===== src/rtl/ldpc_seq_encoder_if.sv =====
// Codeword request/response bundle for the sequential LDPC encoder.
// The encoder sits on the slave side; the info-bit source and sink use master.
interface ldpc_seq_encoder_if #(
    parameter int N = 6,
    parameter int K = 3
);
    localparam int M = N - K;

    logic             in_valid;
    logic             in_ready;
    logic [K-1:0]     info_bits;
    logic [K*M-1:0]   gen_p;
    logic             out_valid;
    logic             out_ready;
    logic [N-1:0]     codeword;

    modport slave (
        input  in_valid, info_bits, gen_p, out_ready,
        output in_ready, out_valid, codeword
    );

    modport master (
        output in_valid, info_bits, gen_p, out_ready,
        input  in_ready, out_valid, codeword
    );
endinterface


===== src/rtl/ldpc_seq_encoder.sv =====
// Sequential systematic linear-block encoder: R generator rows per cycle,
// codeword {parity, info} presented from registers over valid/ready.
module ldpc_seq_encoder #(
    parameter int N = 6,
    parameter int K = 3,
    parameter int R = 1
) (
    input  logic                 clk,
    input  logic                 rst_n,
    ldpc_seq_encoder_if.slave    bus,
    output logic                 busy
);
    localparam int M  = N - K;
    localparam int S  = (R > 0) ? K / R : 1;
    localparam int SW = (S > 1) ? $clog2(S) : 1;

    if (N <= K || R < 1 || (K % R) != 0) begin : g_bad_params
        $error("ldpc_seq_encoder: need N > K, R >= 1 and K %% R == 0");
    end

    typedef enum logic [1:0] {
        IDLE  = 2'd0,
        ACCUM = 2'd1,
        HOLD  = 2'd2
    } state_e;

    state_e           state_q, state_d;
    logic [K-1:0]     info_q, info_d;
    logic [K*M-1:0]   gen_q, gen_d;
    logic [M-1:0]     par_q, par_d;
    logic [SW-1:0]    step_q, step_d;
    logic [N-1:0]     cw_q, cw_d;

    logic [K*M-1:0]   rows;
    logic [K-1:0]     bits;
    logic [M-1:0]     acc;

    always_ff @(posedge clk or negedge rst_n) begin
        if (!rst_n) begin
            state_q <= IDLE;
            info_q  <= '0;
            gen_q   <= '0;
            par_q   <= '0;
            step_q  <= '0;
            cw_q    <= '0;
        end else begin
            state_q <= state_d;
            info_q  <= info_d;
            gen_q   <= gen_d;
            par_q   <= par_d;
            step_q  <= step_d;
            cw_q    <= cw_d;
        end
    end

    // Shift the current step's rows and info bits down to position 0.
    always_comb begin
        rows = gen_q >> (step_q * R * M);
        bits = info_q >> (step_q * R);
        acc  = par_q;
        for (int r = 0; r < R; r++) begin
            if (bits[r]) begin
                acc = acc ^ rows[r*M +: M];
            end
        end
    end

    always_comb begin
        state_d = state_q;
        info_d  = info_q;
        gen_d   = gen_q;
        par_d   = par_q;
        step_d  = step_q;
        cw_d    = cw_q;
        unique case (state_q)
            IDLE: begin
                if (bus.in_valid) begin
                    info_d  = bus.info_bits;
                    gen_d   = bus.gen_p;
                    par_d   = '0;
                    step_d  = '0;
                    state_d = ACCUM;
                end
            end
            ACCUM: begin
                par_d  = acc;
                step_d = step_q + 1'b1;
                if (step_q == SW'(S - 1)) begin
                    cw_d    = {acc, info_q};
                    state_d = HOLD;
                end
            end
            HOLD: begin
                if (bus.out_ready) begin
                    state_d = IDLE;
                end
            end
            default: state_d = IDLE;
        endcase
    end

    assign bus.in_ready  = (state_q == IDLE);
    assign bus.out_valid = (state_q == HOLD);
    assign bus.codeword  = cw_q;
    assign busy          = (state_q != IDLE);
endmodule

===== src/flat_wrapper.sv =====
// flat-port wrapper written by rule: the top's interface ports become plain ports
module ldpc_seq_encoder_flat 
#(
    parameter int N = 6,
    parameter int K = 3,
    parameter int R = 1
)
  (clk, rst_n, busy, bus_in_valid, bus_info_bits, bus_gen_p, bus_out_ready, bus_in_ready, bus_out_valid, bus_codeword);
  ldpc_seq_encoder_if #(.N(N), .K(K)) bus_i ();
  input  logic clk;
  input  logic rst_n;
  output logic busy;
  input wire logic [$bits(bus_i.in_valid)-1:0] bus_in_valid;
  input wire logic [$bits(bus_i.info_bits)-1:0] bus_info_bits;
  input wire logic [$bits(bus_i.gen_p)-1:0] bus_gen_p;
  input wire logic [$bits(bus_i.out_ready)-1:0] bus_out_ready;
  output wire logic [$bits(bus_i.in_ready)-1:0] bus_in_ready;
  output wire logic [$bits(bus_i.out_valid)-1:0] bus_out_valid;
  output wire logic [$bits(bus_i.codeword)-1:0] bus_codeword;
  assign bus_i.in_valid = bus_in_valid;
  assign bus_i.info_bits = bus_info_bits;
  assign bus_i.gen_p = bus_gen_p;
  assign bus_i.out_ready = bus_out_ready;
  assign bus_in_ready = bus_i.in_ready;
  assign bus_out_valid = bus_i.out_valid;
  assign bus_codeword = bus_i.codeword;
  ldpc_seq_encoder #(.N(N), .K(K), .R(R)) u_core (.clk(clk), .rst_n(rst_n), .bus(bus_i), .busy(busy));
endmodule

===== config.mk =====
export PLATFORM = asap7
export DESIGN_NAME = ldpc_seq_encoder_flat
export DESIGN_NICKNAME = d
export VERILOG_FILES = /design/src/rtl/ldpc_seq_encoder_if.sv /design/src/rtl/ldpc_seq_encoder.sv /design/src/flat_wrapper.sv
export SDC_FILE = /design/constraint.sdc
export NUM_CORES = 1
export LEC_CHECK = 0
export BUFFER_PORTS_ARGS = -buffer_cell BUFx4_ASAP7_75t_R
export CAP_MARGIN = 20
export CORE_MARGIN = 2.5
export CORE_UTILIZATION = 55
export CORNER = BC
export CTS_CLUSTER_DIAMETER = 25
export CTS_CLUSTER_SIZE = 30
export DETAILED_ROUTE_END_ITERATION = 10
export PLACE_DENSITY = 0.75
export SLEW_MARGIN = 15
export SYNTH_ARGS = -nofsm -noshare
export SYNTH_HDL_FRONTEND = slang
export SYNTH_SLANG_ARGS = --single-unit
export TNS_END_PERCENT = 5

===== constraint.sdc =====
# times in ps, capacitances in fF
create_clock -name clk -period 184 [get_ports clk]
set_input_delay 27.6 -clock clk [delete_from_list [all_inputs] [get_ports clk]]
set_output_delay 27.6 -clock clk [all_outputs]
set_load 2 [all_outputs]

# == Word-level counts from Yosys, hierarchy flattened ==
# Cells that the tools add are included.
# word_totals
reg_bits,25
input_bits,16
output_inout_bits,9
# op_classes
n_mul,1
n_mux,9
bitwise_logic,1
addsub,1
shift,2
n_eq_ne,6
reduce_logical,7
# op_table
operator,n
9-bit by 5-bit right shift with 3-bit output,1
2-bit two-way mux,4
3-bit two-way mux,2
2-bit case mux with 3 select lines,1
3-bit case mux with 2 select lines,1
2-bit AND reduction,3
2-bit equality test (second input constant),2
2-bit by 2-bit multiplier with 4-bit output (second input constant),1
2-bit inequality test (second input constant),2
2-bit case mux with 2 select lines,1
2-bit nonzero test,2
3-bit AND reduction,1
3-bit by 2-bit right shift with 1-bit output,1
3-bit XOR,1
2-bit by 1-bit adder with 2-bit output (second input constant),1
2-bit by 1-bit equality test with 1-bit output (second input constant),1
2-bit logical NOT,1
2-bit by 1-bit inequality test with 1-bit output (second input constant),1

# == Depth between registers and ports, before layout ==
# Gate-level depths: netlist (run 1).
# depth
depth_word,5
ltp_mapped,6
mapped_depth_nobuf,4

# == Least setup slack after synthesis (run 1) ==
# Ideal clock, no wire load.
# synth_path
path_kind,register to register
start,reg u_core.step_q[0]
end,reg u_core.par_q[0]
setup_ps,14.8
synth_period_minus_slack_ps,155.3
arrival_time_ps,140.5
t_required_ps,169.2
path_buffers,1
path_slack_ps,28.7
stages_incl_launch_ff,6
path_cell_list,DFFASRHQNx1 -> BUFx6f -> AND2x2 -> AO211x2 -> AO22x2 -> AO221x2
# synth_between
elab_chain_len,5
word_cells_on_any_way,6
# synth_lines
element,line_no,rtl
from (decl),ldpc_seq_encoder.sv:31,"logic [SW-1:0] step_q, step_d;"
from (signal assigned),ldpc_seq_encoder.sv:51,step_q <= step_d;
2-bit by 2-bit multiplier with 4-bit output,ldpc_seq_encoder.sv:58,rows = gen_q >> (step_q * R * M);
9-bit by 5-bit right shift with 3-bit output,ldpc_seq_encoder.sv:58,
3-bit XOR,ldpc_seq_encoder.sv:63,acc = acc ^ rows[r*M +: M];
3-bit two-way mux *,ldpc_seq_encoder.sv:62,if (bits[r]) begin
3-bit case mux with 2 select lines *,ldpc_seq_encoder.sv:75,unique case (state_q)
to (signal assigned),ldpc_seq_encoder.sv:50,par_q <= par_d;
to (decl),ldpc_seq_encoder.sv:30,"logic [M-1:0] par_q, par_d;"
# Mark *: on every way between the ends. The rest lies on a longest branch, timed or not.
# A chain may end at the register's enable or synchronous reset.

# == Worst setup path in the final report (run 1) ==
# layout_path
start,reg u_core.state_q[0]
end,out bus_in_ready
# layout_between
elab_chain_len,1
# layout_lines
element,line_no,rtl
from (decl),ldpc_seq_encoder.sv:27,"state_e state_q, state_d;"
from (signal assigned),ldpc_seq_encoder.sv:47,state_q <= state_d;
2-bit logical NOT,ldpc_seq_encoder.sv:102,assign bus.in_ready = (state_q == IDLE);
to (decl),flat_wrapper.sv:17,output wire logic [$bits(bus_i.in_ready)-1:0] bus_in_ready;
# No other way between the ends.

==> summary.md, run 1 <==
| Metric | Value |
|---|---|
| Area contributors post-synth | DFFASRHQNx1 (45%), AOI221x1 (8.7%), NOR2x1 (6.6%) |
| Status | finished clean |
| Reg-to-Reg Start | u_core.step_q[0]$_DFFE_PN0P_ |
| CTS clk-pin slew, worst paths | 30 ps |
| FF-to-FF End | u_core.par_q[0]$_DFFE_PN0P_ |
| Synthesized area | about 21 um^2 |
| Max FO, Critical Path | 12 |
| Number of global-route vias before repair | around 1,400 |
| Worst Setup Path Type | reg -> out |
| Largest net degree at the start of global routing | 26 |
| Psw | 0.0004942 W |
| PwrDens | about 48,000 mW/mm^2 |
| Post-DP HPWL | 316.7 um |
| CORE AREA | between 30 and 40 um^2 |
| 1st-iter DRT viols | 50 |
| Int Pwr | ~0.00074 W |
| DRC violations left | 0 |
| Clk Tree Root Cell | BUFx2 |
| First-pass GRT wire length | 658 um |
| Static Leak | 11.51 nW |
| Sequential cell area | 9.477 um^2 |
| Clk pwr share | 0.072 |
| Seq/Total Area, Yosys | 0.4495 |
| Die width | 11.19 um |
| Num rows | 22 |
| WP data required | 156 ps |
| Slew margin rel. | 0.8322 |
| CTS tree | built |
| Crit. Startpoint | u_core.state_q[0]$_DFFE_PN0P_ |
| DR WL/cell | between 1.5 and 2 um |
| Initial Util | 0.5817 |
| RSZ-0062 raised after global routing | false |
| FFs w/ async S/R, synth | 1.000 |
| Gr usage total | 0.04054 |
| Die Area | ~130 um^2 |
| Fin crit period | 176.2 ps |
| First-pass detailed-route iteration total | 3 |
| Post-route clock period utilization | 0.9577 |
| Final slew viol count | 0 |
| WP data arrival | roughly 150 ps |
| Final Setup Violations | 0 |
| Syn. warnings | 1 |
| Post-CTS resize count | 0 |
| Multi-input gate area | 9.579 um^2 |
| Sequential Power Share | 0.355 |
| Syn Area/Cell | 0.1573 um^2 |
| DRT antenna net count | 0 |
| Max Buffers Root-to-Sink | 2 |
| Fill cells | 200 |
| Cell taking the most area after synthesis | DFFASRHQNx1 |
| Setup Skew | 3.147 ps |
| Commonest cells post-synth | DFFASRHQNx1 (25), NOR2x1 (16), AO21x1 (15), INVx1 (13), AOI221x1 (9) |
| Number of synthesized register bits | 25 |
| Drt via density | 6.119 |
| Worst Tran Pin Value | 53.69 ps |
| Power Total | 0.001231 W |
| R2R Setup Slk | 11 ps |
| Ys flop type | DFFASRHQNx1 |
| Worst VDD drop | ~12 mV |
| Cell with the most instances after synthesis | DFFASRHQNx1 |
| CP Capture Type | output port |
| Synth top area share | 0.4495 |
| R2R depth | 5 |
| Clk Latency, worst-skew pair | ~36 ps |
| RD Place Congestion | slightly below 0.5 |
| Worst Hold Class | in -> async |
| Post-Synthesis Cells | 134 |
| CP endpoint | bus_in_ready |
| Top Ports | 25 |
| Area Overhead vs Synth | 21.71% |
| Setup TNS | 0 ps |
| Pre-CTS setup slack | 5.489 ps |
| Library cells used by synthesis | 28 |
| Vias post-DR | 1,389 |
| Number of max-cap violations | 0 |
| Switching share of power | 0.4014 |
| Layout Nets | 200 |
| Combinational power share | 0.574 |
| Antenna cells | 0 |
| Crit path launch type | register |
| Setup WS post-layout | ~8 ps |
| Fmax | 5675 MHz |
| H-tree levels | 1 |
| Die Ht | 11.19 um |
| Fraction of layout cells with a size suffix above 1 | 0.3333 |
| PortBufs | 24 |
| Hold Vio Cnt, Final | 0 |
| CTS buffer count | 3 |
| Clk sinks | 25 |
| Grt ovf | 0 |
| Post-Route WL | 390 um |
## worst max-delay path, cell delays in order (launching register included)
cell         delay [ps]
DFFASRHQNx1          47
BUFx3                24
NAND2x1              13
INVx1                 6
BUFx4                19
## routing by layer
layer	share of wire	GRT usage	up-vias	routed length [um]
M1	-	-	541	-
M2	0.34	0.07922	775	132
M3	0.51	0.08223	61	200
M4	0.11	0.02487	12	44
M5	0.031	0.01089	0	12
M6	0	0	0	0
M7	0	0	-	0
## cell type report
| cell class | instances | area share |
|---|---|---|
| Clock buffer | 4 | 0.01136 |
| Tap cell | 44 | 0.05000 |
| Inverter | 15 | 0.03011 |
| Sequential cell | 25 | 0.3693 |
| Multi-Input combinational cell | 83 | 0.3733 |
| Tie cell | 25 | 0.04261 |
| Timing Repair Buffer | 31 | 0.1233 |
## power by group through the flow
| stage | logic, W | registers (W) | clock network (W) |
|---|---|---|---|
| after floorplan | 0.000614 | 0.000426 | 0 |
| after detailed placement | 0.000674 | 0.000461 | 0 |
| final | 0.000706 | 0.000437 | 0.0000884 |
| after CTS | 0.000690 | 0.000447 | 0.0000902 |
| after global routing | 0.000742 | 0.000444 | 0.0000960 |
| after global placement | 0.000661 | 0.000459 | 0 |
## stage by stage
stage | cells | utilization | hold slack [ps] | cell area, um^2
CTS | 226 | 0.7039 | 5.784 | 25.52
global route | 227 | 0.7080 | 2.509 | 25.66
finish | 227 | 0.7080 | 5.604 | 25.66
detailed placement | 220 | 0.6915 | 36.25 | 25.06
global placement | 220 | 0.6915 | 36.35 | 25.06
floorplan | 158 | - | 10.70 | 22.13
## flip-flops by register name (all words and copies together) (netlist names)
name                 count
u_core.gen_q             9
u_core.bus.codeword      6
u_core.info_q            3
u_core.par_q             3
u_core.state_q           2
u_core.step_q            2
## worst min path at each step
stage | start | endpoint | slack (ps) | cells after the start
6_report | rst_n | u_core.bus.codeword[2]$_DFFE_PN0P_ | 6 | 2
5_1_grt | bus_gen_p[1] | u_core.gen_q[1]$_DFFE_PN0P_ | 3 | 2
4_1_cts | bus_gen_p[5] | u_core.gen_q[5]$_DFFE_PN0P_ | 6 | 2
3_5_place_dp | rst_n | u_core.bus.codeword[1]$_DFFE_PN0P_ | 36 | 1
3_3_place_gp | rst_n | u_core.bus.codeword[2]$_DFFE_PN0P_ | 36 | 1
2_1_floorplan | rst_n | u_core.bus.codeword[0]$_DFFE_PN0P_ | 11 | 0
## logic make-up (layout without fill, tap and decap cells)
group           Yosys count  in the layout  share of synthesized area
buf+inv                  25             50                    0.09405
other cells               1             25                   0.002075
flops                    25             25                     0.4495
compound gates           39             39                     0.2628
simple gates             44             44                     0.1916
## cells in the final DEF (no fill, tap or decap), types with 2 or more instances in the layout
cell	instances
DFFASRHQNx1	25
TIEHIx1	25
BUFx4	24
NOR2x1	16
AO21x1	15
INVx1	13
AOI221x1	9
AND2x2	8
NAND2x1	5
BUFx2	5
AND3x1	4
AO211x2	4
OR3x1	4
BUFx3	4
OA21x2	3
AO22x2	3
OR5x1	3
OR3x2	2
AO221x2	2
BUFx6f	2
## what timing repair did
action                                  CTS  global route
endpoints found under the setup margin    1             4
cloned                                    0             0
endpoints found under the hold margin    25             0
hold buffers                              1             0
setup buffers                             1             1
(Power assumes the default switching activity.)
==> inputs of run 2 (changes only) <==
CTS_BUF_LIST = BUFx16f_ASAP7_75t_R   (was not set)
==> run 2 against run 1 <==
Combinational power about the same. Utilization increased by 1.8 points. Non-clock buffer count is 1 lower. Critical path type is now reg -> reg. Largest cell class unchanged.
==> summary.md, run 2 (same netlist as run 1, synthesis figures left out) <==
| Metric | Value |
|---|---|
| Clk sinks | 25 (unchanged) |
| Grt ovf | 0 (unchanged) |
| Int Pwr | 0.0008609 W (+17%) |
| RSZ-0062 raised after global routing | false |
| Most flop-heavy register | u_core.gen_q |
| DR WL/cell | 1.752 um (+2.0%) |
| Worst VDD drop | 16.85 mV (+36%) |
| Die Ht | 11.19 um (unchanged) |
| Crit path launch type | register |
| Setup Skew | 1.900 ps (-1.247 ps) |
| DRT antenna net count | 0 (unchanged) |
| Area Overhead vs Synth | 24.76% |
| Post-Route WL | 396 um (+1.5%) |
| Sequential Power Share | 0.321 (-0.034) |
| Worst Setup Path Type | reg -> reg |
| Max reg flops | 9 (unchanged) |
| Fill cells | 195 (-2.5%) |
| CP Capture Type | register |
| H-tree levels | 1 (unchanged) |
| PwrDens | 52,080 mW/mm^2 (+8.5%) |
| Final Setup Violations | 0 (unchanged) |
| CTS clk-pin slew, worst paths | 9 ps (-20 ps) |
| Post-route clock period utilization | 0.9226 (-0.03506) |
| Final slew viol count | 0 (unchanged) |
| Commonest cells after routing, fill and taps aside | DFFASRHQNx1 (25), TIEHIx1 (25), BUFx4 (24) |
| Post-DP HPWL | 316.7 um (unchanged) |
| Initial Util | 0.5817 (unchanged) |
| Hold Vio Cnt, Final | 0 (unchanged) |
| Sequential cell area | 9.477 um^2 (unchanged) |
| Layout Nets | 199 (-0.50%) |
| CTS buffer count | 3 (unchanged) |
| CORE AREA | 36.25 um^2 (unchanged) |
| Max FO, Critical Path | 13 (+1) |
| Die width | 11.19 um (unchanged) |
| 1st-iter DRT viols | 51 (+2.0%) |
| Drt via density | 6.062 (-0.93%) |
| Clk Latency, worst-skew pair | 29 ps (-7 ps) |
| CTS tree | built |
| First-pass detailed-route iteration total | 4 (+1) |
| WP data required | 199 ps (+42 ps) |
| Max Buffers Root-to-Sink | 2 (unchanged) |
| Fin crit period | 169.8 ps (-6.451 ps) |
| Psw | 0.0005088 W (+3.0%) |
| R2R Setup Slk | 14 ps (+3 ps) |
| Post-CTS resize count | 0 (unchanged) |
| Clk Tree Root Cell | BUFx16f |
| Setup TNS | 0 ps (unchanged) |
| Fraction of layout cells with a size suffix above 1 | 0.3242 (-0.009158) |
| Multi-input gate area | 9.579 um^2 (unchanged) |
| Largest net degree at the start of global routing | 26 (unchanged) |
| WP data arrival | 185 ps (+36 ps) |
| Clk pwr share | 0.163 (+0.091) |
| Combinational power share | 0.516 (-0.058) |
| Worst Tran Pin Value | 53.36 ps (-0.3249 ps) |
| Status | finished clean |
| Number of max-cap violations | 0 (unchanged) |
| Slew margin rel. | 0.8332 (+0.001015) |
| Antenna cells | 0 (unchanged) |
| Top Ports | 25 (unchanged) |
| Switching share of power | 0.3715 (-0.02990) |
| Static Leak | 12.29 nW (+6.8%) |
| PortBufs | 24 (unchanged) |
| Number of global-route vias before repair | 1,399 (+0.94%) |
| Final cell count without fillers | 226 (-0.44%) |
| Gr usage total | 0.04071 (+0.0001680) |
| First-pass GRT wire length | 665 um (+1.1%) |
| Worst Hold Class | in -> async |
| Fmax | 5890 MHz (+3.8%) |
| RD Place Congestion | 0.4816 (unchanged) |
| Die Area | 125.2 um^2 (unchanged) |
| DRC violations left | 0 (unchanged) |
| Vias post-DR | 1,370 (-1.4%) |
| # placed instances | 220 (unchanged) |
| Num rows | 22 (unchanged) |
==> run 2: changes by cell type in the layout (fill, tap and decap cells not counted) <==
cell / previous run / this run
BUFx2: 5 / 0
BUFx16f: 0 / 3
INVx1: 13 / 14
==> run 2: timing repair <==
item,in CTS,in global routing
setup buffers,1,1
hold endpoints to repair,0,0
hold buffers,0,0
setup endpoints to repair,1,1
==> run 2: per-layer routing <==
| layer | GRT usage | vias to the layer above | wire [um] | part of all wire |
|---|---|---|---|---|
| M4 | 0.02422 | 10 | 40 | 0.10 |
| M1 | - | 539 | - | - |
| M5 | 0.008911 | 0 | 11 | 0.028 |
| M6 | 0 | 0 | 0 | 0 |
| M2 | 0.08064 | 764 | 141 | 0.36 |
| M3 | 0.08370 | 57 | 203 | 0.51 |
| M7 | 0 | - | 0 | 0 |
==> run 2: final cells by class <==
type,instances,share of cell area
inverters,15,0.02938
repair buffers,30,0.1175
clock inverters,1,0.001663
well taps,44,0.04878
tie cells,25,0.04157
multi-input cells,83,0.3642
clock buffers,3,0.03659
flip-flops and latches,25,0.3603
==> run 2: path summary, 6_finish.rpt <==
path                                                    start                                 end  cells after the start
max                              u_core.step_q[0]$_DFFE_PN0P_         u_core.par_q[0]$_DFFE_PN0P_                      5
min                                                     rst_n  u_core.bus.codeword[2]$_DFFE_PN0P_                      1
max reg2reg                      u_core.step_q[0]$_DFFE_PN0P_         u_core.par_q[0]$_DFFE_PN0P_                      5
min reg2reg                u_core.bus.codeword[3]$_DFFE_PN0P_  u_core.bus.codeword[3]$_DFFE_PN0P_                      1
max in group asynchronous                               rst_n         u_core.gen_q[7]$_DFFE_PN0P_                      1
min in group clk                                 bus_gen_p[1]         u_core.gen_q[1]$_DFFE_PN0P_                      2
==> run 2: power by group through the flow <==
stage / sequential [W] / combinational [W] / clock (W)
final: 0.000440 / 0.000707 / 0.000223
after floorplan: 0.000426 / 0.000614 / 0
after detailed placement: 0.000461 / 0.000674 / 0
after CTS: 0.000451 / 0.000690 / 0.000225
after global placement: 0.000459 / 0.000661 / 0
after global routing: 0.000447 / 0.000742 / 0.000231
==> run 2: stage by stage <==
stage / total power (W) / hold slack [ps] / utilization / setup slack [ps] / area (um^2)
after global routing: 0.001420 / 6.932 / 0.7257 / 12.23 / 26.30
after CTS: 0.001366 / 6.833 / 0.7216 / 4.878 / 26.16
after floorplan: 0.001039 / 10.70 / - / 28.69 / 22.13
after global placement: 0.001121 / 36.35 / 0.6915 / 9.982 / 25.06
final: 0.001370 / 6.119 / 0.7257 / 14.23 / 26.30
after detailed placement: 0.001135 / 36.25 / 0.6915 / 5.489 / 25.06
==> run 2: worst max-delay path, cell delays in order, from the launching register on <==
cell         delay [ps]
DFFASRHQNx1          41
BUFx6f               18
INVx6                 9
OR3x1                33
AO22x2               28
AO221x2              21
==> inputs of run 3 (changes only) <==
CORE_ASPECT_RATIO = 0.7   (was not set)
clock period = 190 ps   (was 184 ps; I/O delays follow)
==> run 3 against run 2 <==
Fmax shrank 1.7%. Via count increased by 2.6%. Final cell count shrank 4.0%. Sequential share of layout area up 0.55 points.
==> summary.md, run 3 (same netlist as run 1, synthesis figures left out) <==
| Metric | Value |
|---|---|
| First-pass detailed-route iteration total | 3 (-1) |
| Fraction of layout cells with a size suffix above 1 | 0.3260 (+0.001791) |
| Status | finished clean |
| Most flop-heavy register | u_core.gen_q |
| Multi-input gate area | 9.579 um^2 (unchanged) |
| 1st-iter DRT viols | 62 (+22%) |
| Static Leak | 12.15 nW (-1.1%) |
| Fin crit period | 172.7 ps (+2.935 ps) |
| Combinational power share | 0.503 (-0.013) |
| CP Capture Type | register |
| Final core occ | 0.7259 (about the same) |
| Die Ht | 10.18 um (-9.0%) |
| Worst Hold Class | in -> async |
| RSZ-0062 raised after global routing | false |
| DRC violations left | 0 (unchanged) |
| Post-route clock period utilization | 0.9090 (-0.01369) |
| Area Overhead vs Synth | 22.89% |
| CTS clk-pin slew, worst paths | 10 ps (about the same) |
| Int Pwr | 0.0008246 W (-4.2%) |
| CTS buffer count | 3 (unchanged) |
| Gr usage total | 0.03822 (-0.002486) |
| PwrDens | 50,980 mW/mm^2 (-2.1%) |
| Num rows | 18 (-18%) |
| Worst Setup Path Type | reg -> reg |
| Psw | 0.0004961 W (-2.5%) |
| Max reg flops | 9 (unchanged) |
| Clk sinks | 25 (unchanged) |
| Slew margin rel. | 0.8053 (-0.02794) |
| Sequential cell area | 9.477 um^2 (unchanged) |
| Grt ovf | 0 (unchanged) |
| Number of global-route vias before repair | 1,274 (-8.9%) |
| FF-to-FF End | u_core.par_q[0]$_DFFE_PN0P_ |
| Vias post-DR | 1,406 (+2.6%) |
| Antenna cells | 0 (unchanged) |
| Placed cell area | 24.68 um^2 (-1.5%) |
| Number of max-cap violations | 0 (unchanged) |
| M2 wire length | 136 um (-3.5%) |
| Final Setup Violations | 0 (unchanged) |
| Fmax | 5790 MHz (-1.7%) |
| RD Place Congestion | 0.5807 (+21%) |
| R2R Setup Slk | 17 ps (+3 ps) |
| WP data arrival | 188 ps (+4 ps) |
| Setup TNS | 0 ps (unchanged) |
| Worst Tran Pin Value | 62.30 ps (+8.942 ps) |
| Switching share of power | 0.3756 (+0.004189) |
| Max Buffers Root-to-Sink | 2 (unchanged) |
| Clk Tree Root Cell | BUFx16f |
| Post-Route WL | 393 um (-0.76%) |
| Die width | 12.40 um (+11%) |
| M3 WL post-DR | 188 um (-7.4%) |
| CORE AREA | 35.69 um^2 (-1.5%) |
| Sequential Power Share | 0.326 (+0.005) |
| DR WL/cell | 1.811 um (+3.4%) |
| Fin area | 25.91 um^2 (-1.5%) |
| First-pass GRT wire length | 612 um (-8.0%) |
| Final slew viol count | 0 (unchanged) |
| Top Ports | 25 (unchanged) |
| WP data required | 206 ps (+7 ps) |
| H-tree levels | 1 (unchanged) |
| Initial Util | 0.5907 (+0.009028) |
| Worst VDD drop | 12.88 mV (-24%) |
| R2R depth | 4 (-1) |
| Commonest cells after routing, fill and taps aside | DFFASRHQNx1 (25), TIEHIx1 (25), BUFx4 (24) |
| Die Area | 126.2 um^2 (+0.79%) |
| DRT antenna net count | 0 (unchanged) |
| Crit. Startpoint | u_core.step_q[1]$_DFFE_PN0P_ |
| Clk pwr share | 0.171 (+0.008) |
| Largest net degree at the start of global routing | 26 (unchanged) |
| Reg-to-Reg Start | u_core.step_q[1]$_DFFE_PN0P_ |
| Post-DP HPWL | 301.4 um (-4.8%) |
| CTS tree | built |
| Clk Latency, worst-skew pair | 29 ps (about the same) |
| Setup Skew | 1.535 ps (-0.3654 ps) |
| Layout Nets | 198 (-0.50%) |
| Fill cells | 194 (-0.51%) |
| Drt via density | 6.479 (+6.9%) |
| Crit path launch type | register |
| Routed M4 length | 52 um (+30%) |
| PortBufs | 24 (unchanged) |
| Max FO, Critical Path | 9 (-4) |
| Hold Vio Cnt, Final | 0 (unchanged) |
[run 3: cell types whose count changed in the layout (fill, tap and decap cells not counted)]
| cell | change |
|---|---|
| BUFx3 | +1 |
| INVx4 | +1 |
| BUFx6f | -2 |
| INVx1 | -1 |
[run 3: stage by stage]
| stage | std cells | setup slack [ps] | power, W | hold WS (ps) |
|---|---|---|---|---|
| 2_1_floorplan | 158 | 34.69 | 0.001006 | 11.60 |
| 3_3_place_gp | 211 | 21.18 | 0.001080 | 37.15 |
| 3_5_place_dp | 211 | 19.09 | 0.001089 | 37.44 |
| 4_1_cts | 215 | 1.486 | 0.001314 | 7.776 |
| 5_1_grt | 217 | 12.44 | 0.001363 | 5.231 |
| 6_report | 217 | 17.30 | 0.001321 | 5.069 |
[run 3: worst max-delay path: stages (launching register included)]
cell	delay (ps)
DFFASRHQNx1	64
INVx4	19
AO211x2	32
AO22x2	22
AO221x2	21
[run 3: cell type report]
class | count | share of cell area
Multi-Input combinational cell | 83 | 0.3697
Inverter | 15 | 0.02983
Sequential cell | 25 | 0.3658
Clock buffer | 3 | 0.03714
Tie cell | 25 | 0.04221
Tap cell | 36 | 0.04052
Timing Repair Buffer | 29 | 0.1114
Clock inverter | 1 | 0.003376
[run 3: power groups by stage]
stage	combinational (W)	clock, W	sequential (W)
2_1_floorplan	0.000594	0	0.000412
3_3_place_gp	0.000639	0	0.000440
3_5_place_dp	0.000649	0	0.000440
4_1_cts	0.000651	0.000226	0.000437
5_1_grt	0.000694	0.000231	0.000438
6_report	0.000665	0.000225	0.000431
[run 3: routing by layer]
layer,GRT usage,part of all wire
M2,0.07653,0.35
M3,0.06951,0.48
M5,0.01365,0.038
M7,0,0
M4,0.02907,0.13
M6,0,0
[run 3: repair_timing]
action / in CTS / in global routing
resized for setup: 0 / 0
endpoints found under the setup margin: 0 / 1
setup buffers: 0 / 2
hold buffers: 0 / 0
hold endpoints to repair: 0 / 0
[run 3: how the worst max path moves through the flow]
stage	to	slack, ps	cells after the start
after floorplan	u_core.par_q[0]$_DFFE_PN0P_	35	5
after global placement	u_core.par_q[0]$_DFFE_PN0P_	21	4
after detailed placement	u_core.par_q[0]$_DFFE_PN0P_	19	4
after CTS	bus_out_valid	1	3
after global routing	u_core.par_q[0]$_DFFE_PN0P_	12	4
final	u_core.par_q[0]$_DFFE_PN0P_	17	4
